## src/rtl/mem_port_arbiter_if.sv

```systemverilog
// Bundle of fetch, data and memory-side signals around the shared memory port.
interface mem_port_arbiter_if #(
  parameter int unsigned ADDR_W = 32,
  parameter int unsigned DATA_W = 32
);
  localparam int unsigned MASK_W = DATA_W / 8;

  logic              if_valid_i;
  logic [ADDR_W-1:0] if_addr_i;
  logic              if_ready_o;
  logic              if_rvalid_o;
  logic [DATA_W-1:0] if_rdata_o;

  logic              d_valid_i;
  logic              d_we_i;
  logic [ADDR_W-1:0] d_addr_i;
  logic [DATA_W-1:0] d_wdata_i;
  logic [MASK_W-1:0] d_wmask_i;
  logic              d_ready_o;
  logic              d_rvalid_o;
  logic [DATA_W-1:0] d_rdata_o;

  logic              mem_valid_o;
  logic              mem_we_o;
  logic [ADDR_W-1:0] mem_addr_o;
  logic [DATA_W-1:0] mem_wdata_o;
  logic [MASK_W-1:0] mem_wmask_o;
  logic              mem_ready_i;
  logic              mem_rvalid_i;
  logic [DATA_W-1:0] mem_rdata_i;

  logic              busy_o;

  // Arbiter side
  modport slave (
    input  if_valid_i, if_addr_i,
    output if_ready_o, if_rvalid_o, if_rdata_o,
    input  d_valid_i, d_we_i, d_addr_i, d_wdata_i, d_wmask_i,
    output d_ready_o, d_rvalid_o, d_rdata_o,
    output mem_valid_o, mem_we_o, mem_addr_o, mem_wdata_o, mem_wmask_o,
    input  mem_ready_i, mem_rvalid_i, mem_rdata_i,
    output busy_o
  );

  // Requester/memory side (environment)
  modport master (
    output if_valid_i, if_addr_i,
    input  if_ready_o, if_rvalid_o, if_rdata_o,
    output d_valid_i, d_we_i, d_addr_i, d_wdata_i, d_wmask_i,
    input  d_ready_o, d_rvalid_o, d_rdata_o,
    input  mem_valid_o, mem_we_o, mem_addr_o, mem_wdata_o, mem_wmask_o,
    output mem_ready_i, mem_rvalid_i, mem_rdata_i,
    input  busy_o
  );
endinterface

```

## src/rtl/mem_port_arbiter.sv

```systemverilog
// Round-robin arbiter sharing one memory port between fetch and load/store.
module mem_port_arbiter #(
  parameter int unsigned ADDR_W = 32,
  parameter int unsigned DATA_W = 32
) (
  input  logic               clk_i,
  input  logic               reset_i,
  mem_port_arbiter_if.slave  bus
);
  localparam int unsigned MASK_W = DATA_W / 8;

  localparam logic [1:0] ST_IDLE = 2'd0;
  localparam logic [1:0] ST_REQ  = 2'd1;
  localparam logic [1:0] ST_RESP = 2'd2;

  localparam logic OWN_FETCH = 1'b0;
  localparam logic OWN_DATA  = 1'b1;

  logic [1:0]        state_q, state_d;
  logic              last_grant_q;
  logic              owner_q;
  logic              we_q;
  logic [ADDR_W-1:0] addr_q;
  logic [DATA_W-1:0] wdata_q;
  logic [MASK_W-1:0] wmask_q;

  logic grant_f_c, grant_d_c, done_c, mem_valid_c;

  // Next state, grant decision and completion detect; reset masks everything
  always_comb begin
    state_d     = state_q;
    grant_f_c   = 1'b0;
    grant_d_c   = 1'b0;
    done_c      = 1'b0;
    mem_valid_c = 1'b0;
    if (!reset_i) begin
      case (state_q)
        ST_IDLE: begin
          if (bus.d_valid_i && (!bus.if_valid_i || last_grant_q == OWN_FETCH)) begin
            grant_d_c = 1'b1;
          end else if (bus.if_valid_i) begin
            grant_f_c = 1'b1;
          end
          if (grant_d_c || grant_f_c) state_d = ST_REQ;
        end
        ST_REQ: begin
          mem_valid_c = 1'b1;
          if (bus.mem_ready_i) begin
            if (bus.mem_rvalid_i) begin
              done_c  = 1'b1;
              state_d = ST_IDLE;
            end else begin
              state_d = ST_RESP;
            end
          end
        end
        ST_RESP: begin
          if (bus.mem_rvalid_i) begin
            done_c  = 1'b1;
            state_d = ST_IDLE;
          end
        end
        default: state_d = ST_IDLE;
      endcase
    end
  end

  // State register
  always_ff @(posedge clk_i) begin
    if (reset_i) state_q <= ST_IDLE;
    else         state_q <= state_d;
  end

  // Latch the granted request; fetches and loads carry no write data or mask
  always_ff @(posedge clk_i) begin
    if (reset_i) begin
      last_grant_q <= OWN_FETCH;
      owner_q      <= OWN_FETCH;
      we_q         <= 1'b0;
      addr_q       <= '0;
      wdata_q      <= '0;
      wmask_q      <= '0;
    end else if (grant_d_c || grant_f_c) begin
      last_grant_q <= grant_d_c;
      owner_q      <= grant_d_c;
      we_q         <= grant_d_c && bus.d_we_i;
      addr_q       <= grant_d_c ? bus.d_addr_i : bus.if_addr_i;
      wdata_q      <= (grant_d_c && bus.d_we_i) ? bus.d_wdata_i : '0;
      wmask_q      <= (grant_d_c && bus.d_we_i) ? bus.d_wmask_i : '0;
    end
  end

  // Memory side is driven only while a request is offered
  assign bus.mem_valid_o = mem_valid_c;
  assign bus.mem_we_o    = mem_valid_c && we_q;
  assign bus.mem_addr_o  = mem_valid_c ? addr_q  : '0;
  assign bus.mem_wdata_o = mem_valid_c ? wdata_q : '0;
  assign bus.mem_wmask_o = mem_valid_c ? wmask_q : '0;

  // Requester handshakes and response routing to the transaction owner
  assign bus.if_ready_o  = grant_f_c;
  assign bus.d_ready_o   = grant_d_c;
  assign bus.if_rvalid_o = done_c && (owner_q == OWN_FETCH);
  assign bus.d_rvalid_o  = done_c && (owner_q == OWN_DATA);
  assign bus.if_rdata_o  = bus.if_rvalid_o ? bus.mem_rdata_i : '0;
  assign bus.d_rdata_o   = bus.d_rvalid_o  ? bus.mem_rdata_i : '0;
  assign bus.busy_o      = (state_q != ST_IDLE);
endmodule

```

## src/flat_wrapper.sv

```systemverilog
// flat-port wrapper written by rule: the top's interface ports become plain ports
module mem_port_arbiter_flat 
#(
  parameter int unsigned ADDR_W = 32,
  parameter int unsigned DATA_W = 32
)
  (clk_i, reset_i, bus_if_valid_i, bus_if_addr_i, bus_if_ready_o, bus_if_rvalid_o, bus_if_rdata_o, bus_d_valid_i, bus_d_we_i, bus_d_addr_i, bus_d_wdata_i, bus_d_wmask_i, bus_d_ready_o, bus_d_rvalid_o, bus_d_rdata_o, bus_mem_valid_o, bus_mem_we_o, bus_mem_addr_o, bus_mem_wdata_o, bus_mem_wmask_o, bus_mem_ready_i, bus_mem_rvalid_i, bus_mem_rdata_i, bus_busy_o);
  mem_port_arbiter_if #(.ADDR_W(ADDR_W), .DATA_W(DATA_W)) bus_i ();
  input  logic clk_i;
  input  logic reset_i;
  input wire logic [$bits(bus_i.if_valid_i)-1:0] bus_if_valid_i;
  input wire logic [$bits(bus_i.if_addr_i)-1:0] bus_if_addr_i;
  output wire logic [$bits(bus_i.if_ready_o)-1:0] bus_if_ready_o;
  output wire logic [$bits(bus_i.if_rvalid_o)-1:0] bus_if_rvalid_o;
  output wire logic [$bits(bus_i.if_rdata_o)-1:0] bus_if_rdata_o;
  input wire logic [$bits(bus_i.d_valid_i)-1:0] bus_d_valid_i;
  input wire logic [$bits(bus_i.d_we_i)-1:0] bus_d_we_i;
  input wire logic [$bits(bus_i.d_addr_i)-1:0] bus_d_addr_i;
  input wire logic [$bits(bus_i.d_wdata_i)-1:0] bus_d_wdata_i;
  input wire logic [$bits(bus_i.d_wmask_i)-1:0] bus_d_wmask_i;
  output wire logic [$bits(bus_i.d_ready_o)-1:0] bus_d_ready_o;
  output wire logic [$bits(bus_i.d_rvalid_o)-1:0] bus_d_rvalid_o;
  output wire logic [$bits(bus_i.d_rdata_o)-1:0] bus_d_rdata_o;
  output wire logic [$bits(bus_i.mem_valid_o)-1:0] bus_mem_valid_o;
  output wire logic [$bits(bus_i.mem_we_o)-1:0] bus_mem_we_o;
  output wire logic [$bits(bus_i.mem_addr_o)-1:0] bus_mem_addr_o;
  output wire logic [$bits(bus_i.mem_wdata_o)-1:0] bus_mem_wdata_o;
  output wire logic [$bits(bus_i.mem_wmask_o)-1:0] bus_mem_wmask_o;
  input wire logic [$bits(bus_i.mem_ready_i)-1:0] bus_mem_ready_i;
  input wire logic [$bits(bus_i.mem_rvalid_i)-1:0] bus_mem_rvalid_i;
  input wire logic [$bits(bus_i.mem_rdata_i)-1:0] bus_mem_rdata_i;
  output wire logic [$bits(bus_i.busy_o)-1:0] bus_busy_o;
  assign bus_i.if_valid_i = bus_if_valid_i;
  assign bus_i.if_addr_i = bus_if_addr_i;
  assign bus_if_ready_o = bus_i.if_ready_o;
  assign bus_if_rvalid_o = bus_i.if_rvalid_o;
  assign bus_if_rdata_o = bus_i.if_rdata_o;
  assign bus_i.d_valid_i = bus_d_valid_i;
  assign bus_i.d_we_i = bus_d_we_i;
  assign bus_i.d_addr_i = bus_d_addr_i;
  assign bus_i.d_wdata_i = bus_d_wdata_i;
  assign bus_i.d_wmask_i = bus_d_wmask_i;
  assign bus_d_ready_o = bus_i.d_ready_o;
  assign bus_d_rvalid_o = bus_i.d_rvalid_o;
  assign bus_d_rdata_o = bus_i.d_rdata_o;
  assign bus_mem_valid_o = bus_i.mem_valid_o;
  assign bus_mem_we_o = bus_i.mem_we_o;
  assign bus_mem_addr_o = bus_i.mem_addr_o;
  assign bus_mem_wdata_o = bus_i.mem_wdata_o;
  assign bus_mem_wmask_o = bus_i.mem_wmask_o;
  assign bus_i.mem_ready_i = bus_mem_ready_i;
  assign bus_i.mem_rvalid_i = bus_mem_rvalid_i;
  assign bus_i.mem_rdata_i = bus_mem_rdata_i;
  assign bus_busy_o = bus_i.busy_o;
  mem_port_arbiter #(.ADDR_W(ADDR_W), .DATA_W(DATA_W)) u_core (.clk_i(clk_i), .reset_i(reset_i), .bus(bus_i));
endmodule
```

## config.mk

```make
export PLATFORM = asap7
export DESIGN_NAME = mem_port_arbiter_flat
export DESIGN_NICKNAME = d
export VERILOG_FILES = /design/src/rtl/mem_port_arbiter_if.sv /design/src/rtl/mem_port_arbiter.sv /design/src/flat_wrapper.sv
export SDC_FILE = /design/constraint.sdc
export NUM_CORES = 1
export LEC_CHECK = 0
export BUFFER_PORTS_ARGS = -buffer_cell BUFx2_ASAP7_75t_R
export CORE_UTILIZATION = 30
export CORNER = BC
export DETAILED_ROUTE_END_ITERATION = 7
export RECOVER_POWER = 25
export SETUP_SLACK_MARGIN = 2.0
export SKIP_CTS_REPAIR_TIMING = 1
export SYNTH_ARGS = -nofsm -noshare
export SYNTH_HDL_FRONTEND = slang
export SYNTH_SLANG_ARGS = --single-unit
```

## constraint.sdc

```tcl
# times in ps, capacitances in fF
create_clock -name clk_i -period 170 [get_ports clk_i]
set_input_delay 17 -clock clk_i [delete_from_list [all_inputs] [get_ports clk_i]]
set_output_delay 17 -clock clk_i [all_outputs]
set_load 2 [all_outputs]
```

==> flow_results.xml <==
<?xml version="1.0" encoding="UTF-8"?>
<metrics>
  <group name="detailed_routing">
    <metric name="drt-total-wl" unit="um">2080</metric>
    <metric name="postRouteAntennaNets" unit="">0</metric>
    <metric name="routed-via-count" unit="">6593</metric>
    <metric name="post_drt_via_cell_ratio" unit="">6.39</metric>
    <metric name="detailedRoute.firstPassIterationCount" unit="">4</metric>
    <metric name="m4_wirelength" unit="um">274</metric>
    <metric name="first_iter_violations" unit="">164</metric>
    <metric name="avgRoutedWirePerCell" unit="um">2.01</metric>
    <metric name="wl_m2" unit="um">716</metric>
    <metric name="route.detailed.drc" unit="">0</metric>
    <metric name="m3RoutedLength" unit="um">956</metric>
  </group>
  <group name="clock_tree">
    <metric name="cts.path.max_buffers" unit="">2</metric>
    <metric name="clkLatencyLatePin" unit="ps">47</metric>
    <metric name="number_of_clock_sinks_seen_by_cts" unit="">72</metric>
    <metric name="htreeDepth" unit="">3</metric>
    <metric name="cell_at_the_root_of_the_clock_tree" unit="">BUFx4_ASAP7_75t_R</metric>
    <metric name="clock_transition_at_path_regs" unit="ps">18</metric>
    <metric name="tritoncts_clock_tree" unit="">done</metric>
    <metric name="numCtsBuffers" unit="">9</metric>
  </group>
  <group name="finish">
    <metric name="regArea" unit="um^2">21.0</metric>
    <metric name="layout.filler_cells" unit="">1107</metric>
    <metric name="diodes" unit="">0</metric>
    <metric name="area_growth_syn_to_layout" unit="%">52.9</metric>
    <metric name="final_layout_size_suffix_gt1_frac" unit="">0.551</metric>
    <metric name="fin_nets" unit="">1057</metric>
    <metric name="finalInstanceArea" unit="um^2">99.4</metric>
    <metric name="multiInputGateArea" unit="um^2">36.2</metric>
  </group>
  <group name="logic_synthesis">
    <metric name="synth_common_cells" unit="">INVx1_ASAP7_75t_R, DFFHQNx1_ASAP7_75t_R, NOR2x1_ASAP7_75t_R, AND3x1_ASAP7_75t_R, BUFx2_ASAP7_75t_R</metric>
    <metric name="netlist-cell-type-count" unit="">22</metric>
    <metric name="ys_top_cells_by_area" unit="">DFFHQNx1_ASAP7_75t_R, NOR2x1_ASAP7_75t_R, AND3x1_ASAP7_75t_R</metric>
    <metric name="synth.yosys.seq_area_share" unit="">0.323</metric>
    <metric name="post_synth_inst_count" unit="">570</metric>
    <metric name="synth_compound_area_frac" unit="">0.245</metric>
    <metric name="synth_seq_cells" unit="">72</metric>
    <metric name="yosys.cell_count.top_type" unit="">INVx1_ASAP7_75t_R</metric>
    <metric name="synth_top_cell_by_area" unit="">DFFHQNx1_ASAP7_75t_R</metric>
    <metric name="netlist_area" unit="um^2">65.0</metric>
    <metric name="synth-adder-area-share" unit="">0</metric>
    <metric name="synth-xor-area-share" unit="">0</metric>
    <metric name="main_combinational_cell_family_by_area_after_synthesis" unit="">simple AND/OR/NAND/NOR gates</metric>
    <metric name="synth.yosys.warnings" unit="">1</metric>
    <metric name="mappedNetlistNets" unit="">709</metric>
    <metric name="yosysTopAreaCellShare" unit="">0.323</metric>
    <metric name="ys_async_sr_fraction" unit="">0</metric>
    <metric name="synth-simple-area-share" unit="">0.303</metric>
    <metric name="synth.avg_cell_area" unit="um^2">0.114</metric>
    <metric name="synth-main-ff-cell" unit="">DFFHQNx1_ASAP7_75t_R</metric>
  </group>
  <group name="timing">
    <metric name="setup_viol" unit="">176</metric>
    <metric name="worst-slew-pin-transition" unit="ps">182</metric>
    <metric name="timing.fmax" unit="GHz">4.49</metric>
    <metric name="post-route-period-util" unit="">1.31</metric>
    <metric name="layout_min_cycle_time" unit="ps">223</metric>
    <metric name="slew_headroom" unit="">0.430</metric>
    <metric name="hold_ws" unit="ps">2.01</metric>
    <metric name="timing_max_transition_violations_final" unit="">0</metric>
    <metric name="setup_slack" unit="ps">-52.7</metric>
    <metric name="fin_tns_setup" unit="ps">-7779</metric>
    <metric name="timing_hold_violations_final" unit="">0</metric>
    <metric name="fin_worst_skew" unit="ps">2.83</metric>
    <metric name="rsz0062_at_grt" unit="">true</metric>
  </group>
  <group name="global_route">
    <metric name="first_global_vias" unit="">5925</metric>
    <metric name="grt_pass1_wl" unit="um">2920</metric>
    <metric name="grtUsageTotal" unit="">0.0808</metric>
    <metric name="largest_net_degree_at_the_start_of_global_routing" unit="">67</metric>
    <metric name="grt_remaining_overflow" unit="">0</metric>
  </group>
  <group name="worst_setup_path">
    <metric name="r2r_slack" unit="ps">-34</metric>
    <metric name="max_fanout_on_critical_path" unit="">17</metric>
    <metric name="worstRegToRegCells" unit="">8</metric>
    <metric name="worstSetupStartpointType" unit="">flop</metric>
    <metric name="data_required_time_at_the_worst_endpoint" unit="ps">153</metric>
    <metric name="critPathArrivalTime" unit="ps">206</metric>
    <metric name="cp-end-kind" unit="">primary output</metric>
    <metric name="critical_path_class" unit="">reg -&gt; out</metric>
  </group>
  <group name="floorplanning">
    <metric name="pin_count" unit="">278</metric>
    <metric name="design.core.area" unit="um^2">214</metric>
    <metric name="die-height" unit="um">16.7</metric>
    <metric name="std_cell_rows" unit="">54</metric>
    <metric name="initial_utilization" unit="">0.304</metric>
    <metric name="die_area" unit="um^2">280</metric>
    <metric name="die_x" unit="um">16.7</metric>
  </group>
  <group name="run_status">
    <metric name="status" unit="">complete, but fails checks</metric>
    <metric name="violations_in_the_final_reports" unit="">setup timing</metric>
  </group>
  <group name="placement">
    <metric name="port_buffers" unit="">277</metric>
    <metric name="hpwlAfterDp" unit="um">1460</metric>
    <metric name="place_area" unit="um^2">86.7</metric>
    <metric name="gpl.final_weighted_congestion" unit="">0.600</metric>
  </group>
  <group name="power">
    <metric name="p_per_area" unit="mW/mm^2">18400</metric>
    <metric name="finalPower" unit="uW">1830</metric>
    <metric name="irDropWorstVdd" unit="mV">6.83</metric>
    <metric name="p_leak" unit="uW">0.0645</metric>
  </group>
  <group name="worst_hold_path">
    <metric name="worstHoldPathCells" unit="">5</metric>
    <metric name="worst_hold_path_type" unit="">in -&gt; reg</metric>
  </group>
  <group name="job">
    <metric name="max_cap_violations" unit="">0</metric>
  </group>
</metrics>
per-layer routing:
metal  share of wire  global-route usage  up-vias
M4              0.13              0.0525      161
M7                 0                   0        -
M2              0.34               0.159     3293
M6                 0                   0        0
M3              0.46               0.148      520
M1                 -                   -     2619
M5             0.062              0.0401        0
critical path, cell delays in order, from the launching register on:
cell                  delay, ps
DFFHQNx1_ASAP7_75t_R         42
INVx1_ASAP7_75t_R             9
AND3x1_ASAP7_75t_R           20
OA211x2_ASAP7_75t_R          29
BUFx6f_ASAP7_75t_R           20
AND3x1_ASAP7_75t_R           19
BUFx3_ASAP7_75t_R            14
worst paths after layout:
check | start | end
max reg2reg | u_core.state_q[0] | u_core.wdata_q[29]
min reg2reg | u_core.addr_q[28] | u_core.addr_q[28]
max | u_core.state_q[0] | bus_d_rdata_o[7]
min | bus_d_wdata_i[11] | u_core.wdata_q[11]
through the flow:
| stage | setup WS (ps) | util | instances |
|---|---|---|---|
| floorplan | 1.58 | - | 570 |
| global placement | 0.994 | 0.405 | 920 |
| detailed placement | 0.165 | 0.405 | 920 |
| CTS | -54.1 | 0.415 | 936 |
| global route | -60.8 | 0.464 | 1031 |
| finish | -52.7 | 0.464 | 1031 |
state kept, by name, indices dropped and copies added, names as in the netlist:
| signal | count |
|---|---|
| u_core.last_grant_q | 1 |
| u_core.state_q | 2 |
| u_core.wmask_q | 4 |
| u_core.we_q | 1 |
| u_core.addr_q | 32 |
| u_core.wdata_q | 32 |
area by class of cell:
class                      instances  area share
clock inverter                     2     0.00147
multi-input combinational        359       0.365
timing repair buffer             399       0.335
sequential                        72       0.211
inverter                          77      0.0343
tap                              108      0.0317
clock buffer                      14      0.0216
cell usage in the layout (no fill, tap or decap), drive strengths merged:
| master | count |
|---|---|
| OAI21 | 1 |
| AO22 | 32 |
| OR4 | 36 |
| NOR2 | 73 |
| AOI21 | 37 |
| DFFHQN | 72 |
| AND2 | 3 |
| INV | 79 |
| OA21 | 1 |
| BUF | 413 |
| AND3 | 65 |
| OR2 | 37 |
| OR3 | 3 |
| AO21 | 34 |
| OA211 | 36 |
| NAND2 | 1 |
kinds of logic (layout without fill, tap and decap cells):
group | Yosys count | in the layout
flops | 72 | 72
buf+inv | 139 | 492
compound gates | 141 | 141
simple gates | 218 | 218
power breakdown:
group          switching (uW)  internal [uW]
Sequential               30.1            693
Combinational             257            267
Clock                     248            330
Total                     534           1290
(Power assumes the default switching activity.)
